### src/rtl/usr_ms_shift_reg.sv
// Master-slave universal shift register with saturating shift counter and drained flag.
// Define USR_ROTATE_EN to make rot=1 turn shifts into rotates.
module usr_ms_shift_reg #(
    parameter int               WIDTH   = 8,
    parameter logic [WIDTH-1:0] RST_VAL = {WIDTH{1'b0}},
    localparam int              CNT_W   = $clog2(WIDTH + 1)
) (
    input  logic             clk,
    input  logic             Re,
    input  logic             inz,
    input  logic             en,
    input  logic [1:0]       mode,
    input  logic             rot,
    input  logic             sin_r,
    input  logic             sin_l,
    input  logic [WIDTH-1:0] D,
    output logic [WIDTH-1:0] Q,
    output logic             sout_r,
    output logic             sout_l,
    output logic [CNT_W-1:0] shift_cnt,
    output logic             drained
);

    localparam logic [CNT_W-1:0] CNT_MAX = CNT_W'(WIDTH);

    logic [WIDTH-1:0] master_r;
    logic [CNT_W-1:0] cnt_shadow_r;
    logic [WIDTH-1:0] master_next_s;
    logic [CNT_W-1:0] cnt_next_s;
    logic [CNT_W-1:0] cnt_inc_s;
    logic             msb_in_s;
    logic             lsb_in_s;

`ifdef USR_ROTATE_EN
    // Serial fill bits: wrap the opposite end of Q when rotating
    always_comb begin
        msb_in_s = sin_r;
        lsb_in_s = sin_l;
        if (rot) begin
            msb_in_s = Q[0];
            lsb_in_s = Q[WIDTH-1];
        end else begin
        end
    end
`else
    logic unused_rot_s;
    assign msb_in_s     = sin_r;
    assign lsb_in_s     = sin_l;
    assign unused_rot_s = rot;
`endif

    assign cnt_inc_s = (shift_cnt == CNT_MAX) ? CNT_MAX : shift_cnt + CNT_W'(1);

    // Next master/counter value; holding re-copies Q, which always equals the committed master
    always_comb begin
        master_next_s = Q;
        cnt_next_s    = shift_cnt;
        if (en) begin
            case (mode)
                2'b01: begin
                    master_next_s = {msb_in_s, Q[WIDTH-1:1]};
                    cnt_next_s    = cnt_inc_s;
                end
                2'b10: begin
                    master_next_s = {Q[WIDTH-2:0], lsb_in_s};
                    cnt_next_s    = cnt_inc_s;
                end
                2'b11: begin
                    master_next_s = D;
                    cnt_next_s    = {CNT_W{1'b0}};
                end
                default: begin
                    master_next_s = Q;
                    cnt_next_s    = shift_cnt;
                end
            endcase
        end else begin
            master_next_s = Q;
            cnt_next_s    = shift_cnt;
        end
    end

    // Master stage and counter shadow capture on the rising edge
    always_ff @(posedge clk or posedge Re) begin
        if (Re) begin
            master_r     <= RST_VAL;
            cnt_shadow_r <= {CNT_W{1'b0}};
        end else begin
            master_r     <= master_next_s;
            cnt_shadow_r <= cnt_next_s;
        end
    end

    // Slave stage commits on the falling edge; inz overrides the pending master value
    always_ff @(negedge clk or posedge Re) begin
        if (Re) begin
            Q         <= RST_VAL;
            shift_cnt <= {CNT_W{1'b0}};
            drained   <= 1'b0;
        end else if (inz) begin
            Q         <= {WIDTH{1'b0}};
            shift_cnt <= {CNT_W{1'b0}};
            drained   <= 1'b0;
        end else begin
            Q         <= master_r;
            shift_cnt <= cnt_shadow_r;
            drained   <= (cnt_shadow_r == CNT_MAX);
        end
    end

    assign sout_r = Q[0];
    assign sout_l = Q[WIDTH-1];

endmodule

### config.mk
export PLATFORM = asap7
export DESIGN_NAME = usr_ms_shift_reg
export DESIGN_NICKNAME = d
export VERILOG_FILES = /design/src/rtl/usr_ms_shift_reg.sv
export SDC_FILE = /design/constraint.sdc
export NUM_CORES = 1
export LEC_CHECK = 0
export BUFFER_PORTS_ARGS = -buffer_cell BUFx2_ASAP7_75t_R
export CAP_MARGIN = 10
export CORE_MARGIN = 1
export CORE_UTILIZATION = 40
export CORNER = BC
export CTS_BUF_LIST = BUFx16f_ASAP7_75t_R
export DETAILED_ROUTE_END_ITERATION = 8
export RECOVER_POWER = 100
export SETUP_SLACK_MARGIN = 40.0
export SYNTH_ARGS = -nofsm -noshare
export SYNTH_HDL_FRONTEND = slang
export SYNTH_SLANG_ARGS = --single-unit
### constraint.sdc
# times in ps, capacitances in fF
create_clock -name clk -period 151 [get_ports clk]
set_input_delay 7.55 -clock clk [delete_from_list [all_inputs] [get_ports clk]]
set_output_delay 7.55 -clock clk [all_outputs]
set_load 1 [all_outputs]
After elaboration in Yosys (flattened, before gate mapping)
Index checks and enable logic that the tools add are counted.
Widths: inputs -> output; s select.
Storage, ports and cells
  bits in registers: 25
  bits of input ports: 17
  output and inout bits: 15
  word-level logic and storage cells: 20
Cells by class
  add/sub/neg operators: 1
  equality and inequality tests: 5
  muxes and demuxes: 8
  reduce and logical (&&, ||, !) cells: 1
Operators by type and width (count)
  $pmux 8 s3: 1
  $mux 8: 2
  $mux 4: 3
  $eq 4x4->1 const B: 2
  $pmux 4 s2: 1
  $add 4x1->4 const B: 1
  $eq 2x2->1 const B: 2
  $eq 2x1->1 const B: 1
  $reduce_or 2->1: 1
  $mux 1: 1

Longest topological paths before layout
Gate-level depths: netlist of the first run.
  depth in word-level cells: 4
  depth in mapped cells: 5
  gate-level depth less buffers: 4

==> run metrics, run 1 <==
outcome finished with violations; violated checks setup timing; Final Hold Violating Endpoints 0; cell with the most instances after synthesis DFFASRHQNx1; Die Wd 8.69 um; Reg2Reg Depth 5; First-pass DRT Iterations 3; Die Ht 8.69 um; critical path type flip-flop to flip-flop; Util after Layout 0.625; share of cells above drive strength 1 0.435; final setup vio count 29; clock latency on the worst-skew pair 37 ps; DR DRC count 0; synth unique cells 24; reg-to-reg critical path startpoint shift_cnt[1]; io pins 32; Power Density around 25000 mW/mm^2; Seq/Total Area, Yosys 0.530; Max Clock Skew 8.75 ps; Yosys warnings 1; core area 43.0 sq um; VDD IR max 7.42 mV; worst-margin pin slew 135 ps; Critical Path Fanout Max 3; Max-Slew Margin vs Limit 0.578; Buffers on Ports 30; Vias between 1000 and 1500; flops & latches, synth 25; mapped cell area between 15 and 20 sq um; ys flop type DFFASRHQNx1; Worst path max stage delay about 42 ps; H-tree depth 1; Design Power around 670 uW; Starting Density 0.416; syn avg cell area about 0.15 sq um; hold path cells 2; wire per inst 1.44 um; CTS Buf Count 3; clk sinks 25; area leader, netlist DFFASRHQNx1; Top cell by count, worst path BUFx3; clk root buf BUFx16f; Post-synth top cells DFFASRHQNx1 (25), INVx1 (18), NOR2x1 (13); clock transition at the registers of the reported paths approximately 10 ps; TritonCTS clock tree built; first-pass GRT wire length 631 um; Setup WS post-layout -57.4 ps; DR vias/cell about 5.4; dpl hpwl 294 um; Worst Setup Start Kind flip-flop; Mapped Cells 120; DRT iter0 DRCs 42; count of pins over their slew limit 0; leading post-synthesis cells by cell area DFFASRHQNx1 (53%), NOR2x1 (6.4%), NAND2x1 (4.9%); GRT Util Overall 0.0655; Slowest cell on crit path DFFASRHQNx1; largest net degree at the start of global routing 23; Layout Area Growth over Synthesis 50.4%; CTS Buffer Depth 2; worst hold start en; nets@finish 234; gp weighted congestion 0.494; Critical Path AT 224 ps; Die ar. 75.5 sq um; Async SR Flop Fraction 1.00; LEAKAGE 0.0141 uW; diodes inserted 0; RSZ-0062 raised after global routing yes; hold worst-path end master_r[0]; RR Endpoint cnt_shadow_r[0]; r2r setup slk -57 ps; routed wire length 381 um; crit-path cells BUFx3, BUFx3, AND3x1, OAI21x1, OA21x2; gr ovfl total 0; vias in the first global route 1376; Max-cap violations 0; type of the most critical hold path input port to flip-flop; Cell Rows 24; CP Data Required Time about 170 ps; final antenna-violating net count 0; Synth top area share 0.530; capturing element type of the critical path flip-flop
-- timing repair --
action                                 4_1_cts  5_1_grt
pin swaps                                   10        1
gates resized for setup                     23        4
hold buffers                                 1        0
setup endpoints to repair                   40       40
setup buffers                                9        4
endpoints found under the hold margin        8        0
-- through the flow --
step,worst slack [ps],hold WS [ps],cells,TNS (ps),instance area [sq um]
after floorplan,-49.6,9.21,144,-434,19.0
after global placement,-39.0,23.3,234,-566,23.7
after detailed placement,-39.3,23.8,234,-584,23.7
after CTS,-55.8,5.15,260,-1208,26.4
after global routing,-58.9,5.40,264,-1305,26.9
final,-57.4,4.55,264,-1216,26.9
-- layer usage --
metal / share of wire / GRT usage / up-vias / wire [um]
M5: 0.031 / 0.0215 / 0 / 12
M2: 0.39 / 0.142 / 779 / 149
M1: - / - / 555 / -
M7: 0 / 0 / - / 0
M6: 0 / 0 / 0 / 0
M4: 0.076 / 0.0238 / 17 / 29
M3: 0.50 / 0.132 / 63 / 189
-- cells by family (layout without fill, tap and decap cells) --
logic type             count (synthesis)  count (layout)  synth area share
and+or+nand+nor                       33              33             0.167
other                                  1              25           0.00244
AOI/OAI and AO/OA                     34              34             0.213
DFF                                   25              25             0.530
buffers and inverters                 27              99            0.0880
-- power by group --
part,total (uW),internal [uW],switching [uW]
registers,203,193,10.6
logic,132,68.3,63.3
clock network,330,202,128
total,665,463,202
-- layout make-up --
class,instances,area [sq um]
clock inverters,14,0.612
inverters,17,0.889
repair buffers,65,5.67
tie cells,25,1.09
fillers,238,16.1
clock buffers,3,0.962
multi-input cells,67,6.81
well taps,48,1.40
flip-flops and latches,25,9.48
-- state kept, by name, summed over array words and instances (netlist names) --
signal        count
Q                 8
cnt_shadow_r      4
drained           1
master_r          8
shift_cnt         4
-- worst max-delay path by stage --
stage                  from  cells after the start              end
3_5_place_dp           Q[6]                      3      master_r[5]
2_1_floorplan  shift_cnt[0]                      4  cnt_shadow_r[3]
6_report       shift_cnt[1]                      5  cnt_shadow_r[0]
5_1_grt        shift_cnt[1]                      4     shift_cnt[1]
4_1_cts        shift_cnt[1]                      4     shift_cnt[1]
3_3_place_gp           Q[6]                      3      master_r[5]
-- worst max-delay path: cells and delay by family, from the launching register on --
family	cells	cell delay (ps)
buffers and inverters	2	33
DFF	1	42
and+or+nand+nor	1	13
AOI/OAI and AO/OA	2	25
-- placed cells by master (no fill, tap or decap), drive strengths merged --
| cell | count |
|---|---|
| TIEHI | 25 |
| BUF | 68 |
| AO21 | 5 |
| AND2 | 3 |
| NOR3 | 1 |
| OR4 | 1 |
| AOI211 | 1 |
| OA21 | 8 |
| AND3 | 2 |
| NAND2 | 10 |
| OR3 | 2 |
| INV | 31 |
| AO32 | 4 |
| AOI21 | 7 |
| DFFASRHQN | 25 |
| AND4 | 1 |
| NOR2 | 13 |
| AO22 | 2 |
| OAI21 | 4 |
| OA211 | 3 |
Power figures use the tool's default switching activity.
==> run 2, diff against run 1 <==
Settings changed: HOLD_SLACK_MARGIN set to 12.0, PLACE_DENSITY set to 0.72.
==> run metrics, run 2 (synthesis gave the netlist of run 1 again) <==
gp weighted congestion 0.478; Setup WS pre-CTS -39.0 ps; Buffers on Ports 30; first-pass GRT wire length 615 um; routed wire length 381 um; Max Clock Skew 9.17 ps; nets@finish 238; final antenna-violating net count 0; LEAKAGE 0.0141 uW; Critical Path Fanout Max 3; capturing element type of the critical path flip-flop; First-pass DRT Iterations 4; Final Hold Violating Endpoints 0; reg-to-reg critical path startpoint shift_cnt[1]; VDD IR max 9.18 mV; TritonCTS clock tree built; outcome finished with violations; core area 43.0 sq um; Die Ht 8.69 um; RSZ-0062 raised after global routing yes; dpl cells 233; Power Density roughly 25000 mW/mm^2; hold worst-path end master_r[7]; clk sinks 25; DR vias/cell between 5 and 6; share of cells above drive strength 1 0.436; Util after Layout 0.630; worst-margin pin slew 153 ps; Starting Density 0.416; commonest non-fill, non-tap cell in the layout BUFx3; CP Data Required Time 167 ps; Die Wd about 8.7 um; final design area excluding fillers 27.1 sq um; Die ar. 75.5 sq um; io pins 32; critical path type flip-flop to flip-flop; vias in the first global route 1388; most frequent cells in the layout BUFx3 (45), DFFASRHQNx1 (25), TIEHIx1 (25); DRT iter0 DRCs 12; Layout Area Growth over Synthesis 51.5%; biggest regs Q (8), master_r (8); Worst Setup Start Kind flip-flop; DR DRC count 0; clock transition at the registers of the reported paths 10 ps; violated checks setup timing; final setup vio count 30; clock latency on the worst-skew pair 37 ps; gr ovfl total 0; diodes inserted 0; r2r setup slk -58 ps; GRT Util Overall 0.0641; count of pins over their slew limit 0; type of the most critical hold path input port to flip-flop; H-tree depth 1; worst hold start D[7]; Design Power 677 uW; RR Endpoint cnt_shadow_r[0]; Cell Rows 24; CTS Buffer Depth 2; dpl hpwl 287 um; hold path cells 3; CTS Buf Count 3; clk root buf BUFx16f; Max-Slew Margin vs Limit 0.521; Max-cap violations 0; Setup WS post-layout -57.9 ps; Reg2Reg Depth 5; largest net degree at the start of global routing 26; Vias 1431; post-route insts no fill 268; wire per inst 1.42 um; Critical Path AT ~220 ps; placed inst area 23.6 sq um
[run 2: worst max-delay path by stage]
stage | from | to | slack, ps | cells after the start
after global placement | Q[6] | master_r[5] | -38 | 3
after global routing | shift_cnt[1] | cnt_shadow_r[0] | -60 | 5
after detailed placement | shift_cnt[2] | cnt_shadow_r[3] | -39 | 3
final | shift_cnt[1] | cnt_shadow_r[0] | -58 | 5
after floorplan | shift_cnt[0] | cnt_shadow_r[3] | -50 | 4
after CTS | shift_cnt[1] | cnt_shadow_r[0] | -56 | 5
[run 2: layer usage]
| layer | part of all wire | GRT usage | routed length [um] | up-vias |
|---|---|---|---|---|
| M1 | - | - | - | 563 |
| M2 | 0.39 | 0.143 | 148 | 773 |
| M3 | 0.47 | 0.123 | 180 | 74 |
| M4 | 0.079 | 0.0173 | 30 | 21 |
| M5 | 0.058 | 0.0322 | 22 | 0 |
| M6 | 0 | 0 | 0 | 0 |
| M7 | 0 | 0 | 0 | - |
[run 2: layout make-up]
type / count / area [sq um]
Clock buffer: 3 / 0.962
Tie cell: 25 / 1.09
Multi-Input combinational cell: 67 / 6.79
Timing Repair Buffer: 69 / 5.88
Tap cell: 48 / 1.40
Fill cell: 239 / 15.9
Sequential cell: 25 / 9.48
Clock inverter: 14 / 0.642
Inverter: 17 / 0.860
[run 2: through the flow]
stage / TNS, ps / hold WS, ps
CTS: -1184 / 13.4
finish: -1186 / 14.0
floorplan: -434 / 9.21
global route: -1275 / 13.8
global placement: -534 / 26.7
detailed placement: -554 / 26.8
[run 2: timing repair]
item / in CTS / in global routing
gates cloned: 0 / 0
hold endpoints to repair: 18 / 0
hold buffers: 6 / 0
setup endpoints to repair: 40 / 40
pin swaps: 10 / 2
setup buffers: 10 / 3
resized for setup: 24 / 1
[run 2: worst max-delay path: stages (launching register included)]
cell	delay [ps]
DFFASRHQNx1	42
BUFx3	18
BUFx4f	14
AND3x1	13
OAI21x1	9
OA21x2	17
[run 2: report_power, final]
group	total, uW	internal, uW	switching (uW)	leakage [uW]
sequential	203	192	10.6	0.00269
combinational	135	71.0	64.1	0.0102
clock	339	204	134	0.00124
==> run 3, diff against run 2 <==
--- a/config.mk
+++ b/config.mk
@@ -14,5 +14,4 @@
 export DETAILED_ROUTE_END_ITERATION = 8
 export HOLD_SLACK_MARGIN = 12.0
-export PLACE_DENSITY = 0.72
 export RECOVER_POWER = 100
 export SETUP_SLACK_MARGIN = 40.0
==> constraint.sdc (replaced) <==
# times in ps, capacitances in fF
create_clock -name clk -period 151 [get_ports clk]
set_input_delay 30.2 -clock clk [delete_from_list [all_inputs] [get_ports clk]]
set_output_delay 30.2 -clock clk [all_outputs]
set_load 1 [all_outputs]
==> run metrics, run 3 (synthesis gave the netlist of run 1 again) <==
outcome finished with violations; violated checks setup timing; Cell Rows 24; CTS Buf Count 3; Max Clock Skew around 9.3 ps; Slowest cell on crit path DFFASRHQNx1; GRT Util Overall 0.0652; Critical Path AT 191 ps; diodes inserted 0; DR top layer M5; Top cell by count, worst path BUFx3; Starting Density 0.416; first-pass GRT wire length approximately 630 um; Layout Area Growth over Synthesis 51.8%; hold path cells 4; gr ovfl total 0; routed wire length 376 um; Die ar. 75.5 sq um; Max-Slew Margin vs Limit 0.515; Reg2Reg Depth 6; core area 43.0 sq um; LEAKAGE 0.0146 uW; DR vias/cell 5.25; share of cells above drive strength 1 0.436; nets@finish 236; Vias 1396; Final Hold Violating Endpoints 0; setup TNS -1565 ps; DRT iter0 DRCs 47; dpl hpwl around 290 um; Critical Path Fanout Max 2; most frequent cells in the layout BUFx3 (46), DFFASRHQNx1 (25), TIEHIx1 (25); critical path type flip-flop to output pin; type of the most critical hold path input port to flip-flop; VDD IR max 7.74 mV; Max-cap violations 0; Die Ht 8.69 um; M4 WL post-DR 37 um; largest net degree at the start of global routing 26; First-pass DRT Iterations 4; capturing element type of the critical path output pin; final setup vio count 29; Die Wd 8.69 um; gp weighted congestion 0.487; r2r setup slk -68 ps; final antenna-violating net count 0; io pins 32; clock latency on the worst-skew pair 37 ps; DR DRC count 0; vias in the first global route 1431; Worst path max stage delay 42 ps; wire per inst 1.41 um; wire length on M3 between 150 and 200 um; H-tree depth 1; commonest non-fill, non-tap cell in the layout BUFx3; TritonCTS clock tree built; clk sinks 25; DRT M2 WL 144 um; clock transition at the registers of the reported paths 10 ps; biggest regs Q (8), master_r (8); FILL cells between 200 and 300; Setup WS post-layout -69.7 ps; CP Data Required Time 121 ps; Power Density 24900 mW/mm^2; crit-path cells BUFx3, INVx2, BUFx3; RSZ-0062 raised after global routing yes; CTS Buffer Depth 2; worst-margin pin slew 155 ps; count of pins over their slew limit 0; Design Power 675 uW; Buffers on Ports 30; clk root buf BUFx16f; Worst Setup Start Kind flip-flop
## run 3: changes by cell type in the layout (fill, tap and decap cells not counted)
cell	delta
BUFx3	+1
BUFx4f	-1
BUFx6f	+3
INVx2	+1
BUFx2	-5
INVx1	-1
## run 3: what timing repair did
action / 4_1_cts / 5_1_grt
gates resized for setup: 22 / 7
setup buffers: 13 / 6
endpoints found under the hold margin: 10 / 0
setup endpoints to repair: 40 / 40
pin swaps: 13 / 3
hold buffers: 1 / 0
## run 3: final timing paths
path	from	end
max	shift_cnt[1]	shift_cnt[1]
min	sin_r	master_r[7]
max reg2reg	shift_cnt[1]	cnt_shadow_r[0]
min reg2reg	master_r[0]	Q[0]
max in group asynchronous	Re	shift_cnt[0]
min in group asynchronous	Re	master_r[5]
## run 3: metrics by stage
step	hold slack, ps	utilization	cell area [sq um]	std cells	setup WS, ps
after floorplan	27.4	-	19.2	144	-49.6
after global placement	41.4	0.542	23.3	230	-39.3
after detailed placement	41.8	0.542	23.3	230	-41.7
after CTS	22.9	0.614	26.4	260	-70.8
after global routing	29.5	0.631	27.2	266	-73.5
final	29.3	0.631	27.2	266	-69.7
## run 3: layout make-up
type	count	area [sq um]	area share
Sequential cell	25	9.48	0.349
Multi-Input combinational cell	67	6.79	0.250
Timing Repair Buffer	67	5.92	0.218
Tap cell	48	1.40	0.0515
Tie cell	25	1.09	0.0403
Clock buffer	3	0.962	0.0354
Inverter	17	0.875	0.0322
Clock inverter	14	0.642	0.0236
## run 3: layer usage
layer,GRT usage,up-vias
M1,-,559
M2,0.143,747
M3,0.131,74
M4,0.0232,16
M5,0.0204,0
M6,0,0
M7,0,-
## run 3: critical path: cells and delay by family (launching register included)
family / cells / cell delay [ps]
buffers and inverters: 3 / 36
flip-flops: 1 / 42
## run 3: where the power goes
part	switching [uW]	internal [uW]
Sequential	10.3	193
Combinational	64.0	71.4
Clock	133	204
